## config.mk

```make
export PLATFORM = ihp-sg13g2
export DESIGN_NAME = freq_gate_ctrl_flat
export DESIGN_NICKNAME = d
export VERILOG_FILES = /design/src/rtl/freq_gate_ctrl_if.sv /design/src/rtl/freq_gate_ctrl.sv /design/src/flat_wrapper.sv
export SDC_FILE = /design/constraint.sdc
export NUM_CORES = 1
export LEC_CHECK = 0
export BUFFER_PORTS_ARGS = -buffer_cell sg13g2_buf_2
export CAP_MARGIN = 5
export CELL_PAD_IN_SITES_DETAIL_PLACEMENT = 0
export CELL_PAD_IN_SITES_GLOBAL_PLACEMENT = 1
export CORE_ASPECT_RATIO = 0.8
export CORE_MARGIN = 20
export CORE_UTILIZATION = 31
export CTS_CLUSTER_DIAMETER = 40
export DETAILED_ROUTE_END_ITERATION = 6
export PLACE_DENSITY_LB_ADDON = 0.1
export SYNTH_ARGS = -nofsm -noshare
export SYNTH_HDL_FRONTEND = slang
export SYNTH_SLANG_ARGS = --single-unit
```

## constraint.sdc

```tcl
create_clock -name clk -period 1.2 [get_ports clk]
set_input_delay 0.24 -clock clk [delete_from_list [all_inputs] [get_ports clk]]
set_output_delay 0.24 -clock clk [all_outputs]
set_load 0.05 [all_outputs]
```

## src/rtl/freq_gate_ctrl_if.sv

```systemverilog
// Interface bundle for freq_gate_ctrl.
// master: the board/counter-chain side (drives run, sig_in, bcd_in, carry_in).
// slave:  the sequencer itself (drives clear/enable/result outputs).
//
// Signals:
//   run      level, continuous measurement while high
//   sig_in   asynchronous signal under measurement
//   bcd_in   live chain digits, digit 0 in [3:0]
//   carry_in carry out of the most significant chain digit
//   cnt_clr  synchronous clear to the chain
//   cnt_en   one-cycle count pulse per detected sig_in rising edge
//   freq_bcd latched result of the last completed measurement
//   valid    one-cycle pulse marking a result update
//   ovf      last measurement overflowed the chain
//   busy     sequencer not idle
interface freq_gate_ctrl_if #(
  parameter int DIGITS = 4
);
  logic                  run;
  logic                  sig_in;
  logic [4*DIGITS-1:0]   bcd_in;
  logic                  carry_in;
  logic                  cnt_clr;
  logic                  cnt_en;
  logic [4*DIGITS-1:0]   freq_bcd;
  logic                  valid;
  logic                  ovf;
  logic                  busy;

  modport master (
    output run, sig_in, bcd_in, carry_in,
    input  cnt_clr, cnt_en, freq_bcd, valid, ovf, busy
  );

  modport slave (
    input  run, sig_in, bcd_in, carry_in,
    output cnt_clr, cnt_en, freq_bcd, valid, ovf, busy
  );
endinterface

```

## src/rtl/freq_gate_ctrl.sv

```systemverilog
// Purpose: frequency-counter sequencer; conditions sig_in into count pulses and runs clear/gate/latch.
// Latency: sig_in rise -> cnt_en after 2-3 clk; measurement period GATE_CYCLES+2 clk in continuous mode.
// Backpressure: none; edges outside the gate window are dropped, results are overwritten each LATCH.
//
// Ports:
//   clk    system clock, rising edge
//   reset  asynchronous active-low reset
//   bus    freq_gate_ctrl_if.slave (run, sig_in, bcd_in, carry_in in;
//          cnt_clr, cnt_en, freq_bcd, valid, ovf, busy out)
//
// Build option: FREQ_OVF_SAT_EN - when defined, an overflowed measurement
// displays all nines instead of the wrapped chain value. ovf is reported
// either way.
//
// The interface instance must be built with the same DIGITS as this module.
module freq_gate_ctrl #(
  parameter int GATE_CYCLES = 100000000,
  parameter int DIGITS      = 4,
  parameter int GW          = 27
) (
  input  logic            clk,
  input  logic            reset,
  freq_gate_ctrl_if.slave bus
);

  localparam int W = 4 * DIGITS;
  // Last timer value inside the gate window.
  localparam logic [GW-1:0] GATE_LAST = GW'(GATE_CYCLES - 1);

  typedef enum logic [1:0] {
    IDLE  = 2'd0,
    CLEAR = 2'd1,
    GATE  = 2'd2,
    LATCH = 2'd3
  } state_t;

  state_t          state_q, state_d;
  logic [GW-1:0]   timer_q, timer_d;

  // Two-flop synchroniser (s1, s2) plus history flop (s3).
  logic            s1_q, s1_d;
  logic            s2_q, s2_d;
  logic            s3_q, s3_d;

  logic            ovf_flag_q, ovf_flag_d;

  // Registered outputs.
  logic            cnt_clr_q,  cnt_clr_d;
  logic            cnt_en_q,   cnt_en_d;
  logic            valid_q,    valid_d;
  logic            busy_q,     busy_d;
  logic            ovf_q,      ovf_d;
  logic [W-1:0]    freq_bcd_q, freq_bcd_d;

  // The detected edge is s2 & ~s3. Since cnt_en is registered, it is
  // computed one cycle early from the values s2/s3 are about to take
  // (s1 and s2), paired with the state about to be entered. The result is
  // cnt_en == (s2 & ~s3) exactly in the cycles the FSM spends in GATE.
  logic            edge_next;

  always_comb begin
    s1_d       = bus.sig_in;
    s2_d       = s1_q;
    s3_d       = s2_q;
    edge_next  = s1_q & ~s2_q;

    state_d    = state_q;
    timer_d    = timer_q;
    ovf_flag_d = ovf_flag_q;
    freq_bcd_d = freq_bcd_q;
    ovf_d      = ovf_q;

    case (state_q)
      IDLE: begin
        if (bus.run) begin
          state_d = CLEAR;
        end
      end

      CLEAR: begin
        timer_d    = '0;
        ovf_flag_d = 1'b0;
        state_d    = GATE;
      end

      GATE: begin
        timer_d = timer_q + GW'(1);
        // carry_in only matters when the chain is actually stepping.
        if (cnt_en_q && bus.carry_in) begin
          ovf_flag_d = 1'b1;
        end
        if (timer_q == GATE_LAST) begin
          state_d = LATCH;
        end
      end

      LATCH: begin
        // bcd_in is sampled here rather than on entry so that a count pulse
        // issued in the final gate cycle has already reached the chain.
`ifdef FREQ_OVF_SAT_EN
        if (ovf_flag_q) begin
          freq_bcd_d = {DIGITS{4'd9}};
        end else begin
          freq_bcd_d = bus.bcd_in;
        end
`else
        freq_bcd_d = bus.bcd_in;
`endif
        ovf_d   = ovf_flag_q;
        // A run drop anywhere in the measurement only takes effect here,
        // so freq_bcd is only ever written by a complete gate.
        state_d = bus.run ? CLEAR : IDLE;
      end

      default: begin
        state_d = IDLE;
      end
    endcase

    // Output flops track the state being entered so they line up with it.
    cnt_clr_d = (state_d == CLEAR);
    cnt_en_d  = edge_next && (state_d == GATE);
    valid_d   = (state_d == LATCH);
    busy_d    = (state_d != IDLE);
  end

  always_ff @(posedge clk or negedge reset) begin
    if (!reset) begin
      state_q    <= IDLE;
      timer_q    <= '0;
      s1_q       <= 1'b0;
      s2_q       <= 1'b0;
      s3_q       <= 1'b0;
      ovf_flag_q <= 1'b0;
      cnt_clr_q  <= 1'b0;
      cnt_en_q   <= 1'b0;
      valid_q    <= 1'b0;
      busy_q     <= 1'b0;
      ovf_q      <= 1'b0;
      freq_bcd_q <= '0;
    end else begin
      state_q    <= state_d;
      timer_q    <= timer_d;
      s1_q       <= s1_d;
      s2_q       <= s2_d;
      s3_q       <= s3_d;
      ovf_flag_q <= ovf_flag_d;
      cnt_clr_q  <= cnt_clr_d;
      cnt_en_q   <= cnt_en_d;
      valid_q    <= valid_d;
      busy_q     <= busy_d;
      ovf_q      <= ovf_d;
      freq_bcd_q <= freq_bcd_d;
    end
  end

  assign bus.cnt_clr  = cnt_clr_q;
  assign bus.cnt_en   = cnt_en_q;
  assign bus.valid    = valid_q;
  assign bus.busy     = busy_q;
  assign bus.ovf      = ovf_q;
  assign bus.freq_bcd = freq_bcd_q;

endmodule
```

## src/flat_wrapper.sv

```systemverilog
// flat-port wrapper written by rule: the top's interface ports become plain ports
module freq_gate_ctrl_flat 
#(
  parameter int GATE_CYCLES = 100000000,
  parameter int DIGITS      = 4,
  parameter int GW          = 27
)
  (clk, reset, bus_run, bus_sig_in, bus_bcd_in, bus_carry_in, bus_cnt_clr, bus_cnt_en, bus_freq_bcd, bus_valid, bus_ovf, bus_busy);
  freq_gate_ctrl_if #(.DIGITS(DIGITS)) bus_i ();
  input  logic clk;
  input  logic reset;
  input wire logic [$bits(bus_i.run)-1:0] bus_run;
  input wire logic [$bits(bus_i.sig_in)-1:0] bus_sig_in;
  input wire logic [$bits(bus_i.bcd_in)-1:0] bus_bcd_in;
  input wire logic [$bits(bus_i.carry_in)-1:0] bus_carry_in;
  output wire logic [$bits(bus_i.cnt_clr)-1:0] bus_cnt_clr;
  output wire logic [$bits(bus_i.cnt_en)-1:0] bus_cnt_en;
  output wire logic [$bits(bus_i.freq_bcd)-1:0] bus_freq_bcd;
  output wire logic [$bits(bus_i.valid)-1:0] bus_valid;
  output wire logic [$bits(bus_i.ovf)-1:0] bus_ovf;
  output wire logic [$bits(bus_i.busy)-1:0] bus_busy;
  assign bus_i.run = bus_run;
  assign bus_i.sig_in = bus_sig_in;
  assign bus_i.bcd_in = bus_bcd_in;
  assign bus_i.carry_in = bus_carry_in;
  assign bus_cnt_clr = bus_i.cnt_clr;
  assign bus_cnt_en = bus_i.cnt_en;
  assign bus_freq_bcd = bus_i.freq_bcd;
  assign bus_valid = bus_i.valid;
  assign bus_ovf = bus_i.ovf;
  assign bus_busy = bus_i.busy;
  freq_gate_ctrl #(.GATE_CYCLES(GATE_CYCLES), .DIGITS(DIGITS), .GW(GW)) u_core (.clk(clk), .reset(reset), .bus(bus_i));
endmodule
```

# Word level (Yosys, flattened, before mapping)
# Index checks and enable logic that the tools add are counted.
# word_totals
regBits,53
latch_bits,0
mem_bits_rw,0
rom_bits,0
out_inout_bits,21
mem_count,0
# op_classes
add_sub_neg,1
n_mul,0
div_mod_pow,0
order_cmp,0
n_eq_ne,8
shift,0
n_mux,7
n_bitwise,2
reduce_logical,6
# ops
operator,n
27-bit one-hot mux with 2 select lines,1
"27-bit by 1-bit adder with 27-bit output, second input constant",1
"27-bit equality test, second input constant",1
"2-bit equality test, second input constant",4
2-bit one-hot mux with 4 select lines,1
"2-bit by 1-bit equality test with 1-bit output, second input constant",2
2-bit 2-to-1 mux,2
2-bit nonzero test,2
1-bit logical AND,2
2-bit logical NOT,1
1-bit 2-to-1 mux,2
"2-bit by 1-bit != test with 1-bit output, second input constant",1
1-bit one-hot mux with 2 select lines,1
2-bit AND reduction,1
1-bit AND,1
1-bit inverter,1

# Logic depth before layout (Yosys ltp)
# Gate-level depths: netlist of run 1.
# logic_depth
depth_word,5
mapped_depth,6
ltp_nobuf,4

# Worst setup path before layout of run 1
# Ideal clock, no wire load.
# synth_timing
path_kind,reg-to-reg
from,register u_core.timer_q[1]
to,register u_core.timer_q[11]
setup_ns,0.118
arrival_ns,0.980
required_ns,1.082
setup_slack_ns,0.102
path_stages_with_launch,7
n_path_buf,2
period_less_slack_ns,1.098
path_cell_list,dfrbpq_1 > and4_1 > buf_8 > and4_1 > buf_2 > nand4_1 > mux2_1
# synth_between
elab_chain_len,2
# synth_lines
item,line,rtl
from (decl),freq_gate_ctrl.sv:38,"logic [GW-1:0] timer_q, timer_d;"
from (signal assigned),freq_gate_ctrl.sv:143,timer_q <= timer_d;
27-bit by 1-bit adder with 27-bit output,freq_gate_ctrl.sv:87,timer_d = timer_q + GW'(1);
27-bit one-hot mux with 2 select lines,freq_gate_ctrl.sv:73,case (state_q)
# Every way passes these cells.
# A chain may end at the register's enable or synchronous reset.

# Worst setup path in the final report of run 1
# layout_timing
from,register u_core.timer_q[3]
to,register u_core.timer_q[12]
# The elaborated chain is that of the path after synthesis.

==> results.py, run 1 <==
metrics = {
    "outcome": {
        "status": "completed",
    },
    "sta": {
        "rsz0062_at_grt": "false",
        "hold_violations": 0,
        "fin_tns_setup_ns": 0,
        "min_period_over_period_pct": 91.4,
        "worstMarginPinSlew_ns": 0.248,
        "max_freq_ghz": 0.912,
        "setup_viol": 0,
        "finClkSkew_ns": 0.00519,
        "hold_slack_ns": 0.154,
        "drv_fanout": 0,
        "max_slew_margin_pct": 90.1,
        "period_needed_ns": 1.10,
        "drv_slew": 0,
        "layout_setup_ws_ns": 0.103,
    },
    "setup_path": {
        "worst_r2r_path_depth": 5,
        "r2r-end": "u_core.timer_q[12]$_DFFE_PN0P_",
        "path_class": "register to register",
        "cp_max_fo": 5,
        "rrSetupSlack_ns": 0.10,
        "timing.rr.start": "u_core.timer_q[3]$_DFFE_PN0P_",
        "cp.required_ns": 1.24,
        "cp-end-kind": "register",
        "cp-start-kind": "register",
        "crit_arrival_ns": 1.14,
        "worstSetupStartpoint": "u_core.timer_q[3]$_DFFE_PN0P_",
    },
    "final_layout": {
        "drive_gt1_share_pct": 19.9,
        "postLayoutCellArea_um2": 5720,
        "areaGrowthSynthToFinish_pct": 18.9,
        "num_antenna_cells": 0,
        "post_layout_nonfiller_instances": 357,
        "post-route-util_pct": 39.0,
        "nNetsFinal": 377,
    },
    "place": {
        "dp_cells": 344,
        "port_buffers": 41,
        "place.gp.congestion": 0.459,
        "placed_area_um2": 5480,
        "dp_slack_ns": 0.0549,
        "dp_hpwl_mm": 7.54,
    },
    "clocking": {
        "htreeDepth": 3,
        "cts-buffers-inserted": 9,
        "clk_pin_slew_worst_paths_ns": 0.03,
        "clk_latency_ns": 0.18,
        "hold_buffers": 0,
        "ctsRootBufferMaster": "buf_8",
        "clk_path_buf_depth": 2,
        "cts_tree": "done",
        "clock_sinks": 53,
    },
    "synth": {
        "synthCells": 264,
        "yosysWarningCount": 1,
        "synth-simple-area-share_pct": 26.2,
        "synth_comb_area_leader": "simple AND/OR/NAND/NOR gates",
        "synth_cell_types": 30,
        "synth_compound_area_share_pct": 7.61,
        "avgSynthCellArea_um2": 18.2,
        "ys_ff_latch": 53,
        "ys_seq_area_share_pct": 53.9,
        "synthXorXnorAreaFrac_pct": 0.301,
        "muxShareOfSynthArea_pct": 7.91,
        "syn_area_um2": 4820,
        "synth_nets": 285,
    },
    "die": {
        "die_x_um": 179,
        "initial_core_util_pct": 32.8,
        "fp.dieH_um": 151,
        "dieArea_um2": 27200,
        "row_count": 28,
        "num_tap_cells": 0,
        "coreArea_um2": 14700,
        "io_pins": 42,
    },
    "global_routing": {
        "grt_pass1_vias": 2412,
        "antenna_found_initial": 0,
        "grt_max_degree": 9,
        "grt_util_all_layers_pct": 4.86,
        "grt_pass1_wl_mm": 15.1,
        "gr-total-overflow": 0,
    },
    "pwr": {
        "p_leak_nw": 584,
        "power.density_nw_per_um2": 1010,
        "comb_power_share_pct": 29.2,
        "p_switching_mw": 1.65,
        "power_frac_seq_pct": 53.5,
        "peakVddDrop_v": 0.00500,
        "swShare_pct": 28.6,
        "p_int_mw": 4.13,
        "p_total_mw": 5.78,
        "clkPwrFrac_pct": 17.2,
    },
    "detailed_routing": {
        "dr.pass1.iters": 4,
        "wirelength_mm": 9.66,
        "routed_via_density": 6.40,
        "detail-route-antenna-nets": 0,
        "vias": 2286,
        "drtIter0Drc": 82,
        "drc": 0,
        "wl_per_cell_um": 27.1,
    },
    "hold_path": {
        "hold_path.class": "input port to register",
        "min-delay-start": "bus_sig_in",
        "hold_end": "u_core.s1_q$_DFF_PN0_",
        "worstHoldPathCells": 1,
    },
    "job": {
        "drv_cap": 0,
    },
}
[how the worst max path moves through the flow]
stage                                           to  cells past startpoint
CTS                 u_core.timer_q[20]$_DFFE_PN0P_                      5
finish              u_core.timer_q[12]$_DFFE_PN0P_                      5
detailed placement  u_core.timer_q[20]$_DFFE_PN0P_                      5
global route         u_core.timer_q[1]$_DFFE_PN0P_                      7
global placement    u_core.timer_q[20]$_DFFE_PN0P_                      5
floorplan           u_core.timer_q[11]$_DFFE_PN0P_                      6
[area by class of cell]
| cell class | count | area [um2] |
|---|---|---|
| inverter | 10 | 54.4 |
| sequential | 53 | 2600 |
| timing repair buffer | 94 | 820 |
| fill | 932 | 8960 |
| multi-input combinational | 188 | 2020 |
| clock inverter | 3 | 16.3 |
| clock buffer | 9 | 212 |
[timing repair]
action,in CTS,in global routing
setup endpoints to repair,0,5
gates resized for setup,0,1
setup buffers,0,1
[critical path, stage by stage (launching register included)]
cell	delay [ns]
dfrbpq_1	0.21
and4_1	0.21
buf_1	0.13
nand4_1	0.18
or2_1	0.15
o21ai_1	0.08
[kinds of logic after synthesis]
kind of cell	Yosys count
xor+xnor	1
mux	21
buf+inv	23
flops	53
simple gates	127
compound gates	39
[flip-flops by register name (all words and copies together), names as in the netlist]
| signal | cells |
|---|---|
| u_core.ovf_flag_q | 1 |
| u_core.timer_q | 27 |
| u_core.bus.cnt_en | 1 |
| u_core.s2_q | 1 |
| u_core.bus.valid | 1 |
| u_core.state_q | 2 |
| u_core.bus.freq_bcd | 16 |
| u_core.bus.ovf | 1 |
| u_core.bus.cnt_clr | 1 |
| u_core.s1_q | 1 |
| u_core.bus.busy | 1 |
[Yosys cell counts]
master | number | area [um2]
xor2_1 | 1 | 14.5
nor2b_2 | 1 | 12.7
nor3_2 | 2 | 32.7
buf_2 | 4 | 36.3
a21oi_1 | 4 | 36.3
nand2b_1 | 7 | 63.5
o21ai_1 | 29 | 263
or4_1 | 6 | 87.1
nor4_1 | 8 | 87.1
nor3_1 | 4 | 36.3
nor2_1 | 9 | 65.3
buf_4 | 1 | 14.5
nor2b_1 | 9 | 81.6
nand3_1 | 15 | 136
dfrbpq_1 | 53 | 2600
buf_8 | 2 | 47.2
and3_1 | 3 | 38.1
buf_1 | 6 | 43.5
nor4_2 | 1 | 21.8
nand2_1 | 23 | 167
a22oi_1 | 5 | 54.2
nand2b_2 | 1 | 14.5
nand4_1 | 15 | 163
mux2_1 | 21 | 381
nand3b_1 | 2 | 25.4
a21o_1 | 1 | 12.7
or2_1 | 6 | 54.4
and2_1 | 8 | 72.6
and4_1 | 7 | 102
inv_1 | 10 | 54.4
[power by group through the flow]
stage	Sequential (mW)	Clock, mW	Combinational (mW)
detailed placement	3.12	0	1.71
finish	3.09	0.997	1.69
global placement	3.12	0	1.71
global route	3.13	1.10	1.81
floorplan	3.62	0	0.641
CTS	3.10	1.04	1.72
[layout by cell type (no fill, tap or decap), types with 2 or more instances in the layout]
| master | Yosys | final |
|---|---|---|
| o21ai_1 | 29 | 29 |
| nand4_1 | 15 | 15 |
| nand3b_1 | 2 | 2 |
| nor3_1 | 4 | 4 |
| inv_1 | 10 | 13 |
| buf_2 | 4 | 51 |
| or2_1 | 6 | 6 |
| nor4_1 | 8 | 8 |
| nand2_1 | 23 | 23 |
| mux2_1 | 21 | 21 |
| and2_1 | 8 | 8 |
| nand2b_1 | 7 | 7 |
| nor2b_1 | 9 | 9 |
| nor2_1 | 9 | 9 |
| buf_4 | 1 | 4 |
| a21oi_1 | 4 | 4 |
| and4_1 | 7 | 6 |
| buf_8 | 2 | 10 |
| a22oi_1 | 5 | 5 |
| buf_1 | 6 | 38 |
| and3_1 | 3 | 3 |
| or4_1 | 6 | 6 |
| dfrbpq_1 | 53 | 53 |
| nand3_1 | 15 | 15 |
| nor3_2 | 2 | 2 |
[routing by layer]
layer	GRT usage (%)	wire, um
Metal2	10.3	4460
Metal4	0	101
Metal3	9.19	5100
Metal5	0	0
Note: power is estimated with default switching activity, not from simulation.
==> run 2, diff against run 1 <==
- clock period: 1.2 -> 1 ns (I/O delays scaled with it)
==> run 2 against run 1 <==
Non-clock buffer count increased by 40. Worst setup slack got worse by 0.17 ns. Utilization up 3.8 points. Via count rose by 2.3%. Critical endpoint is now u_core.timer_q[11]$_DFFE_PN0P_. Total power grew 25%. Worst hold slack lost 0.044 ns. Sequential cell count unchanged. The flow now finishes with violations (negative setup slack).
==> results.py, run 2 (same netlist as run 1, synthesis figures left out) <==
metrics = {
    "pwr": {
        "power.density_nw_per_um2": 1150,
        "p_leak_nw": 554,
        "peakVddDrop_v": 0.0184,
    },
    "sta": {
        "max_slew_margin_pct": 91.4,
        "drv_slew": 0,
        "rsz0062_at_grt": "true",
        "min_period_over_period_pct": 107,
        "drv_fanout": 0,
        "setup_viol": 13,
        "hold_violations": 0,
        "max_freq_ghz": 0.938,
        "fin_tns_setup_ns": -0.290,
        "layout_setup_ws_ns": -0.0662,
        "worstMarginPinSlew_ns": 0.215,
        "finClkSkew_ns": 0.00579,
        "period_needed_ns": 1.07,
    },
    "final_layout": {
        "fillers": 914,
        "regMostFlops": "u_core.timer_q",
        "multiInputGateArea_um2": 2100,
        "postLayoutCellArea_um2": 6290,
        "final_common_cell": "buf_1",
        "largest_register_ffs": 27,
        "nNetsFinal": 417,
        "register_area_um2": 2620,
        "final_cell_mix": "buf_1, buf_2, dfrbpq_1",
        "drive_gt1_share_pct": 28.2,
        "num_antenna_cells": 0,
        "areaGrowthSynthToFinish_pct": 30.6,
        "post_layout_nonfiller_instances": 401,
    },
    "global_routing": {
        "grt_max_degree": 9,
        "gr-total-overflow": 0,
        "grt_util_all_layers_pct": 4.93,
        "grt_pass1_vias": 2476,
        "antenna_found_initial": 0,
        "grt_pass1_wl_mm": 15.3,
    },
    "clocking": {
        "cts_tree": "done",
        "ctsRootBufferMaster": "buf_8",
        "clk_pin_slew_worst_paths_ns": 0.03,
        "htreeDepth": 3,
        "clk_latency_ns": 0.18,
        "hold_buffers": 0,
        "clk_path_buf_depth": 2,
        "clock_sinks": 53,
        "cts-buffers-inserted": 9,
    },
    "setup_path": {
        "worst_r2r_path_depth": 5,
        "cp_max_fo": 4,
        "path_class": "register to register",
        "cp.required_ns": 1.06,
        "cp-start-kind": "register",
        "cp-end-kind": "register",
        "crit_arrival_ns": 1.13,
    },
    "detailed_routing": {
        "wl_per_cell_um": 24.8,
        "drtIter0Drc": 98,
        "vias": 2338,
        "wirelength_mm": 9.94,
        "routed_via_density": 5.83,
        "detail-route-antenna-nets": 0,
        "drc": 0,
        "dr.pass1.iters": 4,
    },
    "place": {
        "dp_hpwl_mm": 7.59,
        "placed_area_um2": 5840,
        "dp_cells": 374,
        "dp_slack_ns": -0.0613,
        "place.gp.congestion": 0.459,
        "port_buffers": 41,
    },
    "die": {
        "dieArea_um2": 27200,
        "fp.dieH_um": 151,
        "initial_core_util_pct": 32.8,
        "io_pins": 42,
        "die_x_um": 179,
        "coreArea_um2": 14700,
        "row_count": 28,
        "num_tap_cells": 0,
    },
    "outcome": {
        "status": "finished, violations left",
        "violations": "negative setup slack",
    },
    "job": {
        "drv_cap": 0,
    },
    "hold_path": {
        "hold_path.class": "input port to register",
        "worstHoldPathCells": 1,
    },
}
[run 2: cell count changes in the layout (fill, tap and decap cells not counted), sizes merged]
cell / delta
buf: +44
[run 2: final timing paths]
kind	startpoint	endpoint	slack, ns
min in group asynchronous	reset	u_core.bus.valid$_DFF_PN0_	0.27
hold reg to reg	u_core.s1_q$_DFF_PN0_	u_core.s2_q$_DFF_PN0_	0.21
setup / recovery	u_core.timer_q[2]$_DFFE_PN0P_	u_core.timer_q[11]$_DFFE_PN0P_	-0.07
setup reg to reg	u_core.timer_q[2]$_DFFE_PN0P_	u_core.timer_q[11]$_DFFE_PN0P_	-0.07
hold / removal	bus_sig_in	u_core.s1_q$_DFF_PN0_	0.11
max in group asynchronous	reset	u_core.bus.freq_bcd[5]$_DFFE_PN0P_	0.45
[run 2: what timing repair did]
action	4_1_cts	5_1_grt
endpoints found under the setup margin	35	43
pin swaps	3	14
setup buffers	6	6
resized for setup	5	22
endpoints found under the hold margin	0	0
[run 2: metrics by stage]
stage | power (mW) | hold WS, ns | util, %
5_1_grt | 7.55 | 0.0908 | 42.8
6_report | 7.23 | 0.110 | 42.8
3_3_place_gp | 5.92 | 0.201 | 39.7
4_1_cts | 7.24 | 0.0988 | 42.1
3_5_place_dp | 5.92 | 0.206 | 39.7
2_1_floorplan | 5.13 | 0.193 | -
[run 2: report_power, final]
group	internal, mW	switching (mW)	total, mW
Sequential	3.57	0.173	3.74
Clock	0.717	0.547	1.26
Combinational	0.902	1.33	2.23
Total	5.19	2.05	7.23
[run 2: area by class of cell]
type / instances / share of cell area (%)
clock inverter: 3 / 0.260
sequential: 53 / 41.7
inverter: 10 / 0.866
clock buffer: 13 / 3.84
timing repair buffer: 134 / 19.9
multi-input combinational: 188 / 33.4
[run 2: worst max-delay path: stages, from the launching register on]
cell and delay [ns]:
dfrbpq_2 0.19, and4_2 0.21, buf_1 0.09, and4_1 0.17, nand4_1 0.13, mux2_1 0.16
[run 2: routing by layer]
metal	global-route usage, %	share of wire, %	up-vias	wire, um
Metal2	10.8	51	1058	5100
Metal3	9.02	48	17	4790
Metal1	-	-	1263	-
Metal4	0	0.48	0	48
Metal5	0	0	-	0
==> run 3, diff against run 2 <==
- CORE_UTILIZATION: 31 -> 30
==> run 3 against run 2 <==
The run still ends with negative setup slack unresolved. First-iteration DRC count fell by 8.2%. Count of clock-buffer cells in the layout did not move. Via count barely moved. Critical path type unchanged. Critical endpoint is now u_core.timer_q[24]$_DFFE_PN0P_. Highest routed layer unchanged.
==> results.py, run 3 (same netlist as run 1, synthesis figures left out) <==
metrics = {
    "outcome": {
        "status": "finished, violations left",
        "violations": "negative setup slack",
    },
    "setup_path": {
        "cp-start-kind": "register",
        "worstSetupStartpoint": "u_core.timer_q[1]$_DFFE_PN0P_",
        "rrSetupSlack_ns": -0.06,
        "r2r-end": "u_core.timer_q[24]$_DFFE_PN0P_",
        "cp_cell_sequence": "and4_2 > nand4_1 > buf_4 > buf_8 > or4_1 > nand3_1",
        "timing.rr.start": "u_core.timer_q[1]$_DFFE_PN0P_",
        "crit_path_max_incr_delay_ns": 0.22,
        "cp-end-kind": "register",
        "cp.required_ns": 1.06,
        "cp_max_fo": 6,
        "path_class": "register to register",
        "crit_arrival_ns": 1.12,
        "worst_r2r_path_depth": 6,
        "cpMaxStageDelayCell": "and4_2",
    },
    "die": {
        "fp.dieH_um": 153,
        "io_pins": 42,
        "coreArea_um2": 15500,
        "num_tap_cells": 0,
        "initial_core_util_pct": 31.1,
        "row_count": 29,
        "die_x_um": 182,
        "dieArea_um2": 27900,
    },
    "final_layout": {
        "largest_register_ffs": 27,
        "postLayoutCellArea_um2": 6320,
        "multiInputGateArea_um2": 2130,
        "nNetsFinal": 411,
        "final_common_cell": "buf_1",
        "regMostFlops": "u_core.timer_q",
        "final_cell_mix": "buf_1, buf_2, dfrbpq_1",
        "areaGrowthSynthToFinish_pct": 31.3,
        "register_area_um2": 2620,
        "fillers": 968,
        "post-route-util_pct": 40.9,
        "num_antenna_cells": 0,
        "post_layout_nonfiller_instances": 395,
        "drive_gt1_share_pct": 29.4,
    },
    "detailed_routing": {
        "routed_via_density": 5.92,
        "wl_metal3_mm": 4.85,
        "detail-route-antenna-nets": 0,
        "wl_per_cell_um": 26.2,
        "drt-metal2-wl_mm": 5.32,
        "wirelength_mm": 10.4,
        "wl_metal4_um": 191,
        "drc": 0,
        "dr.pass1.iters": 4,
        "vias": 2337,
        "drtIter0Drc": 90,
        "top_layer": "Metal4",
    },
    "pwr": {
        "peakVddDrop_v": 0.0103,
        "power.density_nw_per_um2": 1150,
        "p_leak_nw": 606,
    },
    "global_routing": {
        "grt_util_all_layers_pct": 5.07,
        "grt_max_degree": 9,
        "grt_pass1_vias": 2458,
        "grt_pass1_wl_mm": 16.1,
        "gr-total-overflow": 0,
        "antenna_found_initial": 0,
    },
    "clocking": {
        "clk_pin_slew_worst_paths_ns": 0.03,
        "htreeDepth": 3,
        "clock_sinks": 53,
        "cts_tree": "done",
        "cts-buffers-inserted": 9,
        "clk_latency_ns": 0.18,
        "ctsRootBufferMaster": "buf_8",
        "clk_path_buf_depth": 2,
        "hold_buffers": 0,
    },
    "hold_path": {
        "hold_end": "u_core.s1_q$_DFF_PN0_",
        "hold_path.class": "input port to register",
        "worstHoldPathCells": 1,
        "min-delay-start": "bus_sig_in",
    },
    "sta": {
        "rsz0062_at_grt": "true",
        "finClkSkew_ns": 0.00505,
        "period_needed_ns": 1.06,
        "drv_fanout": 0,
        "layout_setup_ws_ns": -0.0586,
        "setup_viol": 9,
        "max_freq_ghz": 0.945,
        "fin_tns_setup_ns": -0.258,
        "min_period_over_period_pct": 106,
        "drv_slew": 0,
        "worstMarginPinSlew_ns": 0.227,
        "hold_violations": 0,
        "max_slew_margin_pct": 91.0,
    },
    "place": {
        "placed_area_um2": 5830,
        "port_buffers": 41,
        "place.gp.congestion": 0.476,
        "dp_cells": 370,
        "dp_hpwl_mm": 7.99,
        "dp_slack_ns": -0.222,
    },
    "job": {
        "drv_cap": 0,
    },
}
-- run 3: cell types whose count changed in the layout (fill, tap and decap cells not counted), sizes merged --
cell,delta
buf,-6
-- run 3: per-layer routing --
layer	up-vias	global-route usage (%)
Metal3	33	8.55
Metal4	0	0.113
Metal5	-	0
Metal2	1051	12.0
Metal1	1253	-
-- run 3: how the worst max path moves through the flow --
stage | end | slack, ns | cells after the start
after CTS | u_core.timer_q[24]$_DFFE_PN0P_ | -0.05 | 6
after floorplan | u_core.timer_q[11]$_DFFE_PN0P_ | -0.03 | 6
final | u_core.timer_q[24]$_DFFE_PN0P_ | -0.06 | 6
after global placement | u_core.timer_q[24]$_DFFE_PN0P_ | -0.07 | 6
after global routing | u_core.timer_q[17]$_DFFE_PN0P_ | -0.12 | 6
after detailed placement | u_core.bus.freq_bcd[13]$_DFFE_PN0P_ | -0.22 | 5
-- run 3: final cells by class --
type                       count  share of cell area (%)
clock inverter                 3                   0.258
timing repair buffer         128                    19.9
sequential                    53                    41.4
inverter                      10                   0.861
multi-input combinational    188                    33.7
clock buffer                  13                    3.82
-- run 3: power breakdown --
| group | internal [mW] | switching (mW) |
|---|---|---|
| Combinational | 0.920 | 1.35 |
| Sequential | 3.57 | 0.163 |
| Clock | 0.717 | 0.556 |
| Total | 5.20 | 2.07 |
-- run 3: what timing repair did --
item,in CTS,in global routing
setup endpoints to repair,31,30
endpoints found under the hold margin,0,0
gates resized for setup,19,14
setup buffers,6,4
pin swaps,18,18
-- run 3: per-stage QoR --
stage / hold WS, ns / total power, mW
6_report: 0.113 / 7.27
5_1_grt: 0.0988 / 7.58
4_1_cts: 0.102 / 7.34
3_5_place_dp: 0.200 / 5.99
3_3_place_gp: 0.214 / 5.98
2_1_floorplan: 0.193 / 5.13
-- run 3: worst max-delay path, delay by kind of cell, from the launching register on --
family,cells,cell delay (ns)
simple gates,4,0.55
buf+inv,2,0.22
flops,1,0.19
